$ cat config.mk
export PLATFORM = asap7
export DESIGN_NAME = jtag_uart_sample_sequencer_flat
export DESIGN_NICKNAME = d
export VERILOG_FILES = /design/src/rtl/jtag_uart_sample_sequencer_pkg.sv /design/src/rtl/jtag_uart_sample_sequencer_if.sv /design/src/rtl/jtag_uart_sample_sequencer_xfer.sv /design/src/rtl/jtag_uart_sample_sequencer.sv /design/src/flat_wrapper.sv
export SDC_FILE = /design/constraint.sdc
export NUM_CORES = 1
export LEC_CHECK = 0
export BUFFER_PORTS_ARGS = -buffer_cell BUFx2_ASAP7_75t_R
export CORE_UTILIZATION = 61
export CORNER = BC
export DETAILED_ROUTE_END_ITERATION = 8
export PLACE_DENSITY = 0.95
export SLEW_MARGIN = 20
export SYNTH_ARGS = -nofsm -noshare
export SYNTH_HDL_FRONTEND = slang
export SYNTH_SLANG_ARGS = --single-unit
export TNS_END_PERCENT = 20
$ cat constraint.sdc
# times in ps, capacitances in fF
create_clock -name clk -period 390 [get_ports clk]
set_input_delay 78 -clock clk [delete_from_list [all_inputs] [get_ports clk]]
set_output_delay 78 -clock clk [all_outputs]
set_load 0.5 [all_outputs]
$ cat src/rtl/jtag_uart_sample_sequencer_pkg.sv
// jtag_seq_pkg: sequencer states, byte tags and JTAG UART register map (WSPACE state exists only with SEQ_WSPACE_CHECK_EN)
package jtag_seq_pkg;
  localparam logic [2:0] STARTUP = 3'd0;
  localparam logic [2:0] RX = 3'd1;
  localparam logic [2:0] PUSH = 3'd2;
  localparam logic [2:0] CAPTURE = 3'd3;
  localparam logic [2:0] FETCH = 3'd4;
  localparam logic [2:0] WR_LO = 3'd5;
  localparam logic [2:0] WR_HI = 3'd6;
`ifdef SEQ_WSPACE_CHECK_EN
  localparam logic [2:0] WSPACE = 3'd7;
`endif
  localparam logic [2:0] TAG_LO = 3'b000;
  localparam logic [2:0] TAG_HI = 3'b111;
  localparam int RVALID_BIT = 15;
  localparam logic REG_DATA = 1'b0;
  localparam logic REG_CTRL = 1'b1;
endpackage

$ cat src/rtl/jtag_uart_sample_sequencer_if.sv
// jtag_uart_sample_sequencer_if: Avalon-MM link between the sequencer (master) and the JTAG UART (slave)
interface jtag_uart_sample_sequencer_if;
  logic av_chipselect;
  logic av_address;
  logic av_read_n;
  logic av_write_n;
  logic [31:0] av_writedata;
  logic [31:0] av_readdata;
  logic av_waitrequest;
  modport master(
    output av_chipselect, av_address, av_read_n, av_write_n, av_writedata,
    input av_readdata, av_waitrequest
  );
  modport slave(
    input av_chipselect, av_address, av_read_n, av_write_n, av_writedata,
    output av_readdata, av_waitrequest
  );
endinterface

$ cat src/rtl/jtag_uart_sample_sequencer_xfer.sv
// avalon_jtag_xfer: single outstanding Avalon transaction, strobes held until waitrequest drops
module avalon_jtag_xfer (
  input  logic        clk,
  input  logic        reset_n,
  input  logic        req,
  input  logic        rnw,
  input  logic        addr,
  input  logic [31:0] wdata,
  output logic        done,
  output logic [31:0] rdata,
  jtag_uart_sample_sequencer_if.master av
);
  logic active;
  assign active = !av.av_read_n || !av.av_write_n;
  assign av.av_chipselect = active;
  // the done cycle blocks a restart so a still-high req is not taken as a new request
  always_ff @(posedge clk or negedge reset_n)
    if (!reset_n) begin
      av.av_read_n <= 1'b1;
      av.av_write_n <= 1'b1;
      av.av_address <= 1'b0;
      av.av_writedata <= '0;
      done <= 1'b0;
      rdata <= '0;
    end else begin
      done <= active && !av.av_waitrequest;
      if (active && !av.av_waitrequest) begin
        av.av_read_n <= 1'b1;
        av.av_write_n <= 1'b1;
        rdata <= av.av_readdata;
      end else if (!active && !done && req) begin
        av.av_read_n <= !rnw;
        av.av_write_n <= rnw;
        av.av_address <= addr;
        if (!rnw) av.av_writedata <= wdata;
      end
    end
endmodule

$ cat src/rtl/jtag_uart_sample_sequencer.sv
// jtag_uart_sample_sequencer: DAC code in, ADC samples out over the JTAG UART; SEQ_WSPACE_CHECK_EN polls WSPACE before each data write
module jtag_uart_sample_sequencer
  import jtag_seq_pkg::*;
#(
  parameter int STARTUP_CYCLES = 50,
  parameter int NUM_SAMPLES = 128,
  parameter int ADDR_W = 7,
  parameter int CAPTURE_TIMEOUT = 1_000_000
) (
  input  logic              clk,
  input  logic              reset_n,
  jtag_uart_sample_sequencer_if.master av,
  output logic [11:0]       dac_code,
  output logic              dac_push,
  output logic              start_sampling,
  input  logic              capture_done,
  output logic [ADDR_W-1:0] buf_addr,
  input  logic [9:0]        buf_data,
  output logic              busy,
  output logic              timeout_err
);
  logic [2:0] state;
  logic [31:0] cnt;
  logic [5:0] code_lo;
  logic lo_seen, fetch_wait, done, req, rnw, addr;
  logic [9:0] s;
  logic [31:0] wdata, rdata;
  logic [7:0] rx_byte;
  logic unused_rdata;
  assign rx_byte = rdata[7:0];
  assign unused_rdata = ^{rdata[31:16], rdata[14:8]};
`ifdef SEQ_WSPACE_CHECK_EN
  logic hi_next;
  assign req = state inside {RX, WR_LO, WR_HI, WSPACE};
  assign rnw = state inside {RX, WSPACE};
  assign addr = state == WSPACE ? REG_CTRL : REG_DATA;
`else
  assign req = state inside {RX, WR_LO, WR_HI};
  assign rnw = state == RX;
  assign addr = REG_DATA;
`endif
  assign wdata = state == WR_HI ? {24'b0, TAG_HI, s[9:5]} : {24'b0, TAG_LO, s[4:0]};
  assign busy = state != RX;
  avalon_jtag_xfer u_xfer (
    .clk(clk), .reset_n(reset_n), .req(req), .rnw(rnw), .addr(addr),
    .wdata(wdata), .done(done), .rdata(rdata), .av(av)
  );
  always_ff @(posedge clk or negedge reset_n)
    if (!reset_n) begin
      state <= STARTUP;
      cnt <= '0;
      code_lo <= '0;
      lo_seen <= 1'b0;
      fetch_wait <= 1'b0;
      s <= '0;
      dac_code <= '0;
      dac_push <= 1'b0;
      start_sampling <= 1'b0;
      buf_addr <= '0;
      timeout_err <= 1'b0;
`ifdef SEQ_WSPACE_CHECK_EN
      hi_next <= 1'b0;
`endif
    end else begin
      dac_push <= 1'b0;
      start_sampling <= 1'b0;
      case (state)
        STARTUP: begin
          cnt <= cnt + 32'd1;
          state <= cnt == 32'(STARTUP_CYCLES - 1) ? RX : STARTUP;
        end
        RX: if (done && rdata[RVALID_BIT]) begin
          if (!rx_byte[7]) begin
            code_lo <= rx_byte[5:0];
            lo_seen <= 1'b1;
          end else if (lo_seen) begin
            dac_code <= {rx_byte[5:0], code_lo};
            dac_push <= 1'b1;
            start_sampling <= 1'b1;
            state <= PUSH;
          end
        end
        PUSH: begin
          lo_seen <= 1'b0;
          timeout_err <= 1'b0;
          cnt <= '0;
          state <= CAPTURE;
        end
        CAPTURE: if (capture_done) begin
          buf_addr <= '0;
          state <= FETCH;
        end else if (cnt == 32'(CAPTURE_TIMEOUT - 1)) begin
          timeout_err <= 1'b1;
          state <= RX;
        end else cnt <= cnt + 32'd1;
        // first cycle lets the registered buffer read settle
        FETCH: begin
          fetch_wait <= !fetch_wait;
          if (fetch_wait) begin
            s <= buf_data;
`ifdef SEQ_WSPACE_CHECK_EN
            hi_next <= 1'b0;
            state <= WSPACE;
`else
            state <= WR_LO;
`endif
          end
        end
        WR_LO: if (done) begin
`ifdef SEQ_WSPACE_CHECK_EN
          hi_next <= 1'b1;
          state <= WSPACE;
`else
          state <= WR_HI;
`endif
        end
        WR_HI: if (done) begin
          if (buf_addr == ADDR_W'(NUM_SAMPLES - 1)) state <= RX;
          else begin
            buf_addr <= buf_addr + ADDR_W'(1);
            state <= FETCH;
          end
        end
`ifdef SEQ_WSPACE_CHECK_EN
        WSPACE: if (done && |rdata[31:16]) state <= hi_next ? WR_HI : WR_LO;
`endif
        default: state <= STARTUP;
      endcase
    end
endmodule
$ cat src/flat_wrapper.sv
// flat-port wrapper written by rule: the top's interface ports become plain ports
module jtag_uart_sample_sequencer_flat import jtag_seq_pkg::*;
#(
  parameter int STARTUP_CYCLES = 50,
  parameter int NUM_SAMPLES = 128,
  parameter int ADDR_W = 7,
  parameter int CAPTURE_TIMEOUT = 1_000_000
)
  (clk, reset_n, dac_code, dac_push, start_sampling, capture_done, buf_addr, buf_data, busy, timeout_err, av_av_chipselect, av_av_address, av_av_read_n, av_av_write_n, av_av_writedata, av_av_readdata, av_av_waitrequest);
  jtag_uart_sample_sequencer_if av_i ();
  input  logic clk;
  input  logic reset_n;
  output logic [11:0] dac_code;
  output logic dac_push;
  output logic start_sampling;
  input  logic capture_done;
  output logic [ADDR_W-1:0] buf_addr;
  input  logic [9:0] buf_data;
  output logic busy;
  output logic timeout_err;
  output wire logic [$bits(av_i.av_chipselect)-1:0] av_av_chipselect;
  output wire logic [$bits(av_i.av_address)-1:0] av_av_address;
  output wire logic [$bits(av_i.av_read_n)-1:0] av_av_read_n;
  output wire logic [$bits(av_i.av_write_n)-1:0] av_av_write_n;
  output wire logic [$bits(av_i.av_writedata)-1:0] av_av_writedata;
  input wire logic [$bits(av_i.av_readdata)-1:0] av_av_readdata;
  input wire logic [$bits(av_i.av_waitrequest)-1:0] av_av_waitrequest;
  assign av_av_chipselect = av_i.av_chipselect;
  assign av_av_address = av_i.av_address;
  assign av_av_read_n = av_i.av_read_n;
  assign av_av_write_n = av_i.av_write_n;
  assign av_av_writedata = av_i.av_writedata;
  assign av_i.av_readdata = av_av_readdata;
  assign av_i.av_waitrequest = av_av_waitrequest;
  jtag_uart_sample_sequencer #(.STARTUP_CYCLES(STARTUP_CYCLES), .NUM_SAMPLES(NUM_SAMPLES), .ADDR_W(ADDR_W), .CAPTURE_TIMEOUT(CAPTURE_TIMEOUT)) u_core (.clk(clk), .reset_n(reset_n), .av(av_i), .dac_code(dac_code), .dac_push(dac_push), .start_sampling(start_sampling), .capture_done(capture_done), .buf_addr(buf_addr), .buf_data(buf_data), .busy(busy), .timeout_err(timeout_err));
endmodule
# Yosys cells after proc, flatten, opt, wreduce, memory -nomap -nowiden
# Cells that the tools add are included.
# word_totals
latchBits	0
mem_bits_rw	0
input_bits	46
output_inout_bits	59
mem_count	0
rom_bits	0
reg_bits	125
# classes
bitwise_logic	3
n_shift	0
n_reduce_logical	28
eq_ne	23
mul	0
addsub	2
n_div	0
n_mux	33
order_cmp	0
# ops
op	n
$pmux 32 s3	1
$mux 32	2
$add 32x1->32 const B	1
$eq 32x20->1 const B	1
$eq 32x6->1 const B	1
$mux 3	9
$mux 7	3
$pmux 3 s7	1
$reduce_and 3->1	5
$ne 2x2->1 const B	7
$pmux 7 s2	1
$mux 1	13
$ne 2x1->1 const B	5
$eq 3x3->1 const B	3
$mux 8	1
$reduce_and 4->1	2
$reduce_bool 2->1	4
$add 7x1->7 const B	1
$eq 7x7->1 const B	1
$logic_not 1->1	7
$reduce_and 7->1	1
$eq 3x2->1 const B	2
$reduce_bool 3->1	2
$logic_and 1x1->1	4
8 further kinds	11

# Logic depth before layout (Yosys ltp)
# Gate-level depths: netlist of the first run.
# depth
depth_word	7
ltp_mapped	8

# Hierarchy
# From an unflattened synthesis of the first run, not the netlist that was laid out.
# hier_totals
hier_cells	721
area_unflattened_um2	103.882
# by_module_without_submodules
mod	seq_area_each_um2	instances	cells_each	area_each_um2
jtag_uart_sample_sequencer	28.052	1	425	59.807
avalon_jtag_xfer	25.777	1	296	44.075

# Worst setup path after synthesis of the first run
# No wires, ideal clock.
# synth_timing
path_kind	register -> register
startpoint	register u_core.cnt[2]
endpoint	register u_core.cnt[26]
n_path_buf	2
synth_period_minus_slack_ps	267.0
setup_slack_ps	123.0
setup_time_ps	15.1
t_required_ps	374.9
path_stages_with_launch	9
arrival_time_ps	251.9
cell_sequence	DFFASRHQNx1 > OR4x1 > BUFx3 > OR5x1 > BUFx6f > OR4x1 > OR5x1 > OA21x2 > NOR2x2
# synth_between
elab_chain_cells	4
# synth_rtl
element	line	source
from (decl)	jtag_uart_sample_sequencer.sv:23	logic [31:0] cnt;
from (signal assigned)	jtag_uart_sample_sequencer.sv:69	cnt <= cnt + 32'd1;
from (signal assigned)	jtag_uart_sample_sequencer.sv:95	end else cnt <= cnt + 32'd1;
$add 32x1->32	jtag_uart_sample_sequencer.sv:69, jtag_uart_sample_sequencer.sv:95	
$mux 32	jtag_uart_sample_sequencer.sv:92	end else if (cnt == 32'(CAPTURE_TIMEOUT - 1)) begin
$mux 32	jtag_uart_sample_sequencer.sv:89	CAPTURE: if (capture_done) begin
$pmux 32 s3	jtag_uart_sample_sequencer.sv:67	case (state)
# Parallel ways exist; a longest one is shown, timed or not. The select of a mux whose other input is x is not followed.
# A chain may end at the register's enable or synchronous reset.

# Worst setup path after layout of the first run
# layout_timing
startpoint	register u_core.cnt[1]
endpoint	register u_core.cnt[30]
# The elaborated chain is that of the path after synthesis.

==> out/results.ini, run 1 <==
[status]
status=complete, no violations

[cts]
clk_latency_ps=49
cts_setup_buffers=0
numCtsBuffers=9
cts_root_buffer=BUFx4
path_clk_slew_ps=23
cts_tree=built
post_cts_resized=0
cts.sink_count=91
h-tree-depth=3
cts_max_path_buffers=2
hold_buffers=0

[setup_path]
arrival_ps=340
path_cells=OR4x1 -> OR5x1 -> OR3x1 -> OR5x1 -> OR2x2 -> OAI22x1
critPathLaunch=u_core.cnt[1]
critical_path.max_fanout=13
crit_top_cell=OR5x1
slowest_stage=OR5x1
cp.required_ps=424
worstSetupPathType=flop to flop
crit_path_start_kind=flop
crit_family=simple AND/OR/NAND/NOR gates
r2r-start=u_core.cnt[1]
path_buf_inv=0
worstSetupEndpointType=flop
slowest_delay_ps=69

[grt]
grt_max_degree=56
overflow=0
grt_pass1_vias=5014
grtUsageTotal_pct=10.24
grt_pass1_wl_um=2290

[timing]
setup_viol=0
hold_violations=0
report.final.slew_viol_count=0
fmax_ghz=3.277
rsz0062_at_grt=no
worstMarginPinSlew_ps=188.8
setup_tns_ps=0
hold_slack_ps=38.56
finalCritPeriodShare_pct=78.25
period_needed_ps=305.2
fin_skew_ps=3.653
relSlewSlack_pct=41.00
postLayoutSetupSlackWorst_ps=84.81

[place]
io_buffer_count=55
routabilityCongestion=0.5631
pre_cts_slack_ps=90.58
placed_area_um2=81.53
dpl.cell_count=742
dp_hpwl_um=1012

[yosys]
ys_warn_count=1
netlist.area_leader.share_pct=46.52
synth-seq-cells=91
synthArstFlopShare_pct=100.0
synth_area_leaders=DFFASRHQNx1, AO21x1, BUFx2
syn_avg_cell_area_um2=0.1356
synth_common_cells=DFFASRHQNx1, INVx1, AO21x1
synth.distinct_cells=31
yosysTopAreaCell=DFFASRHQNx1
yosysMostFrequentCell=DFFASRHQNx1
synth_cells=547
yosysSeqAreaShare_pct=46.52
syn_area_um2=74.15
synth_ff_type=DFFASRHQNx1

[min_path]
hp-class=input pin to flop
holdCritStartpoint=buf_data[9]

[route]
route.detailed.drc=0
first_pass_iters=4
drt-initial-drc-count=102
vias=5368
wire_per_inst_um=1.821
wl_m4_um=153
ant_nets=0
wl_um=1380
drt-m2-wl_um=434
viasPerCell=7.082
m3_length_um=737

[cells_and_area]
diodes=0
drive_above_1_share_pct=17.99
stdcell_area_um2=83.81
fin_cells=758
area_growth_syn_to_layout_pct=13.02
final_net_count=719
fin_util_pct=70.79

[floorplanning]
core_um2=118.4
start_util_pct=62.64
boundaryPins=105
die_h_um=13.03
fp-row-count=40
die_w_um=13.03
die_area_um2=169.7

[pwr]
p_leak_nw=37.52
pwr_density_cell_mw_per_mm2=15480
p_total_mw=1.297
ir_drop_v=0.007880

[flow_run]
cap_violations=0

==> kinds of logic after synthesis <==
kind of cell / share of synthesized area [%]
buf+inv: 9.831
flops: 46.52
xor+xnor: 0.8651
simple gates: 23.85
other cells: 0.1180
compound gates: 18.82
==> metal layers <==
layer | track usage (%) | share of wire, % | up-vias
M1 | - | - | 1974
M2 | 21.51 | 31 | 2928
M3 | 22.84 | 53 | 400
M4 | 2.369 | 11 | 66
M5 | 3.164 | 3.9 | 0
M6 | 0 | 0 | 0
M7 | 0 | 0 | -
==> flip-flops by register name (all words and copies together), names as in the netlist <==
name and count:
u_core.cnt 32, u_core.dac_code 12, u_core.s 10, u_core.u_xfer.rdata 8, u_core.buf_addr 7, u_core.code_lo 6, u_core.u_xfer.av.av_writedata 6, u_core.state 3
u_core.dac_push 1, u_core.fetch_wait 1, u_core.lo_seen 1, u_core.timeout_err 1, u_core.u_xfer.av.av_read_n 1, u_core.u_xfer.av.av_write_n 1, u_core.u_xfer.done 1
==> placed cells by master, fill, tap and decap left out, types with 4 or more instances in the layout <==
| cell type | instances |
|---|---|
| TIELOx1 | 25 |
| OAI22x1 | 5 |
| TIEHIx1 | 91 |
| OAI21x1 | 10 |
| OA21x2 | 19 |
| NAND2x1 | 26 |
| NOR2x1 | 43 |
| OR4x1 | 25 |
| OR5x1 | 4 |
| AO21x1 | 63 |
| INVx1 | 73 |
| AND4x1 | 20 |
| AOI21x1 | 14 |
| AND2x2 | 18 |
| AO32x1 | 10 |
| OR2x2 | 7 |
| BUFx2 | 55 |
| BUFx4 | 9 |
| AND3x1 | 13 |
| AOI211x1 | 8 |
| OR3x1 | 28 |
| DFFASRHQNx1 | 91 |
==> where the power goes <==
part	internal, mW	switching (mW)	total [mW]	leakage (nW)
Sequential	0.421	0.110	0.531	9.77
Clock	0.0708	0.137	0.208	1.25
Combinational	0.257	0.301	0.559	26.5
Total	0.749	0.548	1.30	37.5
==> final cells by class <==
cell class / count / area (µm²)
tap: 80 / 2.333
multi-input combinational: 326 / 32.28
clock inverter: 7 / 1.356
sequential: 91 / 34.50
fill: 524 / 34.58
timing repair buffer: 56 / 4.155
tie: 116 / 5.074
clock buffer: 9 / 0.9185
inverter: 73 / 3.193
==> path summary, 6_finish.rpt <==
| path | to | cells after the start | slack, ps |
|---|---|---|---|
| min in group asynchronous | u_core.u_xfer.av.av_writedata[4] | 1 | 60 |
| hold / removal | u_core.s[9] | 2 | 39 |
| hold reg to reg | u_core.lo_seen | 1 | 40 |
| setup reg to reg | u_core.cnt[30] | 6 | 85 |
| setup / recovery | u_core.cnt[30] | 6 | 85 |
| max in group asynchronous | u_core.cnt[9] | 2 | 237 |
Note: power is estimated with default switching activity, not from simulation.
==> run 2, diff against run 1 <==
--- a/config.mk
+++ b/config.mk
@@ -6,10 +6,10 @@
 export NUM_CORES = 1
 export LEC_CHECK = 0
 export BUFFER_PORTS_ARGS = -buffer_cell BUFx2_ASAP7_75t_R
-export CORE_UTILIZATION = 61
+export CORE_UTILIZATION = 51
 export CORNER = BC
 export DETAILED_ROUTE_END_ITERATION = 8
-export PLACE_DENSITY = 0.95
+export PLACE_DENSITY = 0.89
 export SLEW_MARGIN = 20
 export SYNTH_ARGS = -nofsm -noshare
 export SYNTH_HDL_FRONTEND = slang
==> constraint.sdc (replaced) <==
# times in ps, capacitances in fF
create_clock -name clk -period 280 [get_ports clk]
set_input_delay 56 -clock clk [delete_from_list [all_inputs] [get_ports clk]]
set_output_delay 56 -clock clk [all_outputs]
set_load 0.5 [all_outputs]
==> run 2 against run 1 <==
Net effect:
- routed wire length is 1.8% lower
- clock skew increased by 0.74 ps
- sequential cell count unchanged
- global-route usage down 1.7 points
- critical path type unchanged
- critical endpoint unchanged
==> out/results.ini, run 2 (synthesis gave the netlist of run 1 again) <==
[status]
status=complete, no violations

[floorplanning]
fp-row-count=44  ; +10%
die_w_um=14.06  ; +7.9%
die_h_um=14.06  ; +7.9%
start_util_pct=52.07  ; -11 points
boundaryPins=105  ; unchanged
core_um2=142.4  ; +20%
die_area_um2=197.6  ; +16%

[setup_path]
critical_path.max_fanout=7  ; -6
timing.rr.end=u_core.cnt[30]
path_buf_inv=0  ; unchanged
rr_worst_depth=6  ; unchanged
cp_num_cells=6  ; unchanged
crit_top_cell=OR5x1
crit_family=simple AND/OR/NAND/NOR gates
path_cells=OR4x1 -> OR5x1 -> OR3x1 -> OR5x1 -> OR2x2 -> OAI22x1
r2r_slack_ps=18  ; -67 ps
worstSetupPathType=flop to flop
slowest_delay_ps=56  ; -13 ps
slowest_stage=DFFASRHQNx1
cp.required_ps=315  ; -109 ps
worstSetupEndpointType=flop
crit_path_start_kind=flop
critPathLaunch=u_core.cnt[0]
r2r-start=u_core.cnt[0]
crit_end=u_core.cnt[30]
arrival_ps=298  ; -42 ps

[route]
m3_length_um=704  ; -4.5%
wl_m4_um=157  ; +2.6%
first_pass_iters=4  ; unchanged
vias=5352  ; -0.30%
wl_um=1355  ; -1.8%
drt-initial-drc-count=103  ; +0.98%
route.detailed.drc=0  ; unchanged
drt-m2-wl_um=444  ; +2.3%
ant_nets=0  ; unchanged
wire_per_inst_um=1.726  ; -5.2%
viasPerCell=6.818  ; -3.7%

[timing]
period_needed_ps=262.2  ; -42.94 ps
postLayoutSetupSlackWorst_ps=17.75  ; -67.06 ps
worstMarginPinSlew_ps=120.6  ; -68.16 ps
finalCritPeriodShare_pct=93.66  ; +15 points
hold_violations=0  ; unchanged
relSlewSlack_pct=62.30  ; +21 points
setup_viol=0  ; unchanged
report.final.slew_viol_count=0  ; unchanged
hold_slack_ps=13.66  ; -24.91 ps
fin_skew_ps=4.390  ; +0.7364 ps
fmax_ghz=3.813  ; +16%
setup_tns_ps=0  ; unchanged
rsz0062_at_grt=no

[cells_and_area]
largest_register_ffs=32  ; unchanged
fin_util_pct=59.84  ; -11 points
stdcell_area_um2=85.22  ; +1.7%
final_net_count=739  ; +2.8%
area_growth_syn_to_layout_pct=14.92
diodes=0  ; unchanged
drive_above_1_share_pct=20.23  ; +2.2 points
top_register=u_core.cnt
fin_cells=785  ; +3.6%
reg.largest.list=u_core.cnt: 32 flops, u_core.dac_code: 12 flops, u_core.s: 10 flops
layout_common_cells=DFFASRHQNx1, TIEHIx1, INVx1, AO21x1, BUFx2

[pwr]
pwr_density_cell_mw_per_mm2=21380  ; +38%
ir_drop_v=0.006920  ; -12%
p_leak_nw=39.73  ; +5.9%
p_total_mw=1.822  ; +40%

[cts]
hold_buffers=0  ; unchanged
cts_root_buffer=BUFx4
cts_tree=built
path_clk_slew_ps=22  ; about the same
cts_setup_buffers=0  ; unchanged
post_cts_resized=0  ; unchanged
cts_max_path_buffers=2  ; unchanged
numCtsBuffers=9  ; unchanged
cts.sink_count=91  ; unchanged
clk_latency_ps=50  ; about the same
h-tree-depth=3  ; unchanged

[place]
placed_area_um2=83.51  ; +2.4%
io_buffer_count=55  ; unchanged
routabilityCongestion=0.5847  ; +3.8%
dpl.cell_count=770  ; +3.8%
dp_hpwl_um=1003  ; -0.80%
pre_cts_slack_ps=23.79  ; -66.78 ps

[grt]
grt_max_degree=37  ; -34%
grtUsageTotal_pct=8.579  ; -1.7 points
overflow=0  ; unchanged
grt_pass1_vias=4981  ; -0.66%
grt_pass1_wl_um=2244  ; -2.0%

[flow_run]
cap_violations=0  ; unchanged

[min_path]
hp-class=input pin to asynchronous set/reset pin

[run 2: cell count changes in the layout (fill, tap and decap cells not counted), sizes merged]
cell / previous run / this run
INV: 77 / 78
BUF: 65 / 85
CKINVDC: 3 / 1
[run 2: worst min-delay path by stage]
stage / to / cells past startpoint / slack, ps
floorplan: u_core.u_xfer.av.av_read_n / 0 / 30
global placement: u_core.lo_seen / 1 / 39
detailed placement: u_core.lo_seen / 1 / 40
CTS: u_core.dac_code[4] / 1 / 14
global route: u_core.dac_code[4] / 1 / 11
finish: u_core.dac_code[4] / 1 / 14
[run 2: routing by layer]
metal  up-vias  share of wire (%)  track usage [%]
M2        2866                 33            18.67
M3         412                 52            18.32
M5           0                3.5            2.323
M1        2013                  -                -
M7           -                  0                0
M6           0                  0                0
M4          61                 12            2.489
[run 2: layout make-up]
class / count / area [µm²]
flip-flops and latches: 91 / 34.50
multi-input cells: 326 / 32.28
inverters: 73 / 3.193
fillers: 644 / 57.20
clock buffers: 9 / 0.9185
well taps: 88 / 2.566
repair buffers: 76 / 5.905
tie cells: 116 / 5.074
clock inverters: 6 / 0.7873
[run 2: worst register-to-register path: stages (launching register included)]
cell and delay [ps]:
DFFASRHQNx1 56, OR4x1 33, OR5x1 50, OR3x1 39, OR5x1 41, OR2x2 20, OAI22x1 10
[run 2: power breakdown]
group	switching, mW	internal, mW	total, mW	leakage [nW]
logic	0.457	0.386	0.843	28.8
registers	0.120	0.586	0.706	9.77
clock network	0.179	0.0938	0.273	1.14
total	0.756	1.07	1.82	39.7
==> run 3, diff against run 2 <==
--- a/config.mk
+++ b/config.mk
@@ -9,7 +9,9 @@
 export CORE_UTILIZATION = 51
 export CORNER = BC
 export DETAILED_ROUTE_END_ITERATION = 8
+export GPL_TIMING_DRIVEN = 0
 export PLACE_DENSITY = 0.89
+export SETUP_SLACK_MARGIN = 50.0
 export SLEW_MARGIN = 20
 export SYNTH_ARGS = -nofsm -noshare
 export SYNTH_HDL_FRONTEND = slang
==> run 3 against run 2 <==
Net effect:
- clock skew is 0.41 ps lower
- largest power group unchanged
- total power is 6.5% higher
- non-clock buffer count is 54 higher
- setup slack better by 3.9 ps
- sequential cell count stayed put
- design area is 6.5% higher
- utilization is 3.9 points higher
- sequential power hardly changed
- cell count is 7.0% higher
==> out/results.ini, run 3 (synthesis gave the netlist of run 1 again) <==
[status]
status=complete, no violations

[floorplanning]
fp-row-count=44  ; unchanged
die_w_um=14.06  ; unchanged
core_um2=142.4  ; unchanged
die_area_um2=197.6  ; unchanged
die_h_um=14.06  ; unchanged
boundaryPins=105  ; unchanged
start_util_pct=52.07  ; unchanged

[pwr]
power.share.switching_pct=41.28  ; -0.21 points
p_int_mw=1.139  ; +6.9%
p_leak_nw=45.34  ; +14%
seq_power_share_pct=36.4  ; -2.3 points
p_switching_mw=0.8008  ; +5.9%
combPwrFrac_pct=47.5  ; +1.2 points
power.share.clock_pct=16.2  ; +1.2 points
ir_drop_v=0.006071  ; -12%
pwr_density_cell_mw_per_mm2=21380  ; about the same

[setup_path]
path_buf_inv=2  ; +2
crit_path_start_kind=flop
critPathLaunch=u_core.cnt[1]
worstSetupEndpointType=flop
r2r_slack_ps=22  ; +4 ps
rr_worst_depth=8  ; +2
cp_num_cells=8  ; +2
path_cells=OR4x1 -> BUFx3 -> OR5x1 -> BUFx3 -> OR3x2 -> OR5x1 -> OR2x2 -> OAI22x1
worstSetupPathType=flop to flop
crit_family=simple AND/OR/NAND/NOR gates
arrival_ps=294  ; -3 ps
timing.rr.end=u_core.cnt[30]
slowest_stage=DFFASRHQNx1
critical_path.max_fanout=5  ; -2
slowest_delay_ps=46  ; -9 ps
r2r-start=u_core.cnt[1]
crit_end=u_core.cnt[30]
cp.required_ps=316  ; about the same

[cts]
cts_tree=built
path_clk_slew_ps=22  ; about the same
cts_root_buffer=BUFx4
clk_latency_ps=50  ; about the same
cts.sink_count=91  ; unchanged
numCtsBuffers=9  ; unchanged
h-tree-depth=3  ; unchanged
cts_max_path_buffers=2  ; unchanged

[min_path]
hp-class=input pin to asynchronous set/reset pin

[route]
route.detailed.drc=0  ; unchanged
vias=5851  ; +9.3%
first_pass_iters=3  ; -1
wl_um=1501  ; +11%
ant_nets=0  ; unchanged
drt-initial-drc-count=155  ; +50%
wire_per_inst_um=1.787  ; +3.5%
viasPerCell=6.965  ; +2.2%

[timing]
hold_violations=0  ; unchanged
setup_tns_ps=0  ; unchanged
period_needed_ps=258.3  ; -3.920 ps
report.final.slew_viol_count=0  ; unchanged
relSlewSlack_pct=74.47  ; +12 points
finalCritPeriodShare_pct=92.26  ; -1.4 points
worstMarginPinSlew_ps=81.69  ; -38.95 ps
setup_viol=0  ; unchanged
rsz0062_at_grt=yes
fin_skew_ps=3.979  ; -0.4112 ps
fmax_ghz=3.871  ; +1.5%

[place]
io_buffer_count=55  ; unchanged
routabilityCongestion=0.5711  ; -2.3%
dp_hpwl_um=1071  ; +6.8%

[cells_and_area]
drive_above_1_share_pct=26.46  ; +6.2 points
final_net_count=793  ; +7.3%
largest_register_ffs=32  ; unchanged
reg.largest.list=u_core.cnt: 32 flops, u_core.dac_code: 12 flops, u_core.s: 10 flops
diodes=0  ; unchanged
layout_common_cells=BUFx2, DFFASRHQNx1, TIEHIx1, INVx1, AO21x1
fin_util_pct=63.72  ; +3.9 points
area_growth_syn_to_layout_pct=22.37
layout_commonest_cell=BUFx2
top_register=u_core.cnt

[flow_run]
cap_violations=0  ; unchanged

[grt]
grt_pass1_wl_um=2411  ; +7.4%
grt_max_degree=92  ; +150%
overflow=0  ; unchanged
grt_pass1_vias=5308  ; +6.6%
grtUsageTotal_pct=9.314  ; +0.73 points

run 3: per-stage QoR:
stage	cell area [µm²]	setup slack (ps)	hold WS, ps	power, mW	cells
floorplan	79.23	13.13	30.21	1.417	661
global placement	85.80	1.827	39.35	1.566	804
CTS	89.87	25.32	14.97	1.920	836
detailed placement	85.82	-0.6158	39.43	1.585	804
finish	90.75	21.67	10.95	1.940	840
global route	90.75	19.16	9.185	1.999	840
run 3: how the worst min path moves through the flow:
stage	endpoint	from	slack, ps	depth (start not counted)
5_1_grt	u_core.buf_addr[5]	reset_n	9	2
3_5_place_dp	u_core.lo_seen	u_core.lo_seen	39	1
2_1_floorplan	u_core.u_xfer.av.av_read_n	reset_n	30	0
3_3_place_gp	u_core.lo_seen	u_core.lo_seen	39	1
6_report	u_core.buf_addr[5]	reset_n	11	2
4_1_cts	u_core.u_xfer.rdata[4]	av_av_readdata[4]	15	2
run 3: final cells by class:
cell class | instances | area [µm²]
Buffer | 55 | 4.374
Clock buffer | 10 | 1.152
Clock inverter | 6 | 1.283
Fill cell | 699 | 51.67
Inverter | 73 | 3.193
Multi-Input combinational cell | 326 | 32.37
Sequential cell | 91 | 34.50
Tap cell | 88 | 2.566
Tie cell | 116 | 5.074
Timing Repair Buffer | 75 | 6.240
run 3: power groups by stage:
stage | combinational, mW | clock (mW) | sequential [mW]
final | 0.921 | 0.314 | 0.705
after global routing | 0.958 | 0.329 | 0.712
after CTS | 0.900 | 0.316 | 0.705
after detailed placement | 0.861 | 0 | 0.724
after global placement | 0.846 | 0 | 0.720
after floorplan | 0.712 | 0 | 0.705
run 3: per-layer routing:
layer / vias up / global-route usage, % / wire (µm)
M7: - / 0 / 0
M6: 0 / 0 / 0
M5: 0 / 3.041 / 59
M4: 79 / 2.853 / 193
M3: 533 / 19.85 / 778
M2: 3117 / 19.71 / 469
M1: 2122 / - / -
run 3: repair_timing:
item	CTS	global route
pin swaps	16	11
cloned	1	1
hold buffers	0	0
setup buffers	15	1
setup endpoints to repair	37	41
gates resized for setup	8	3
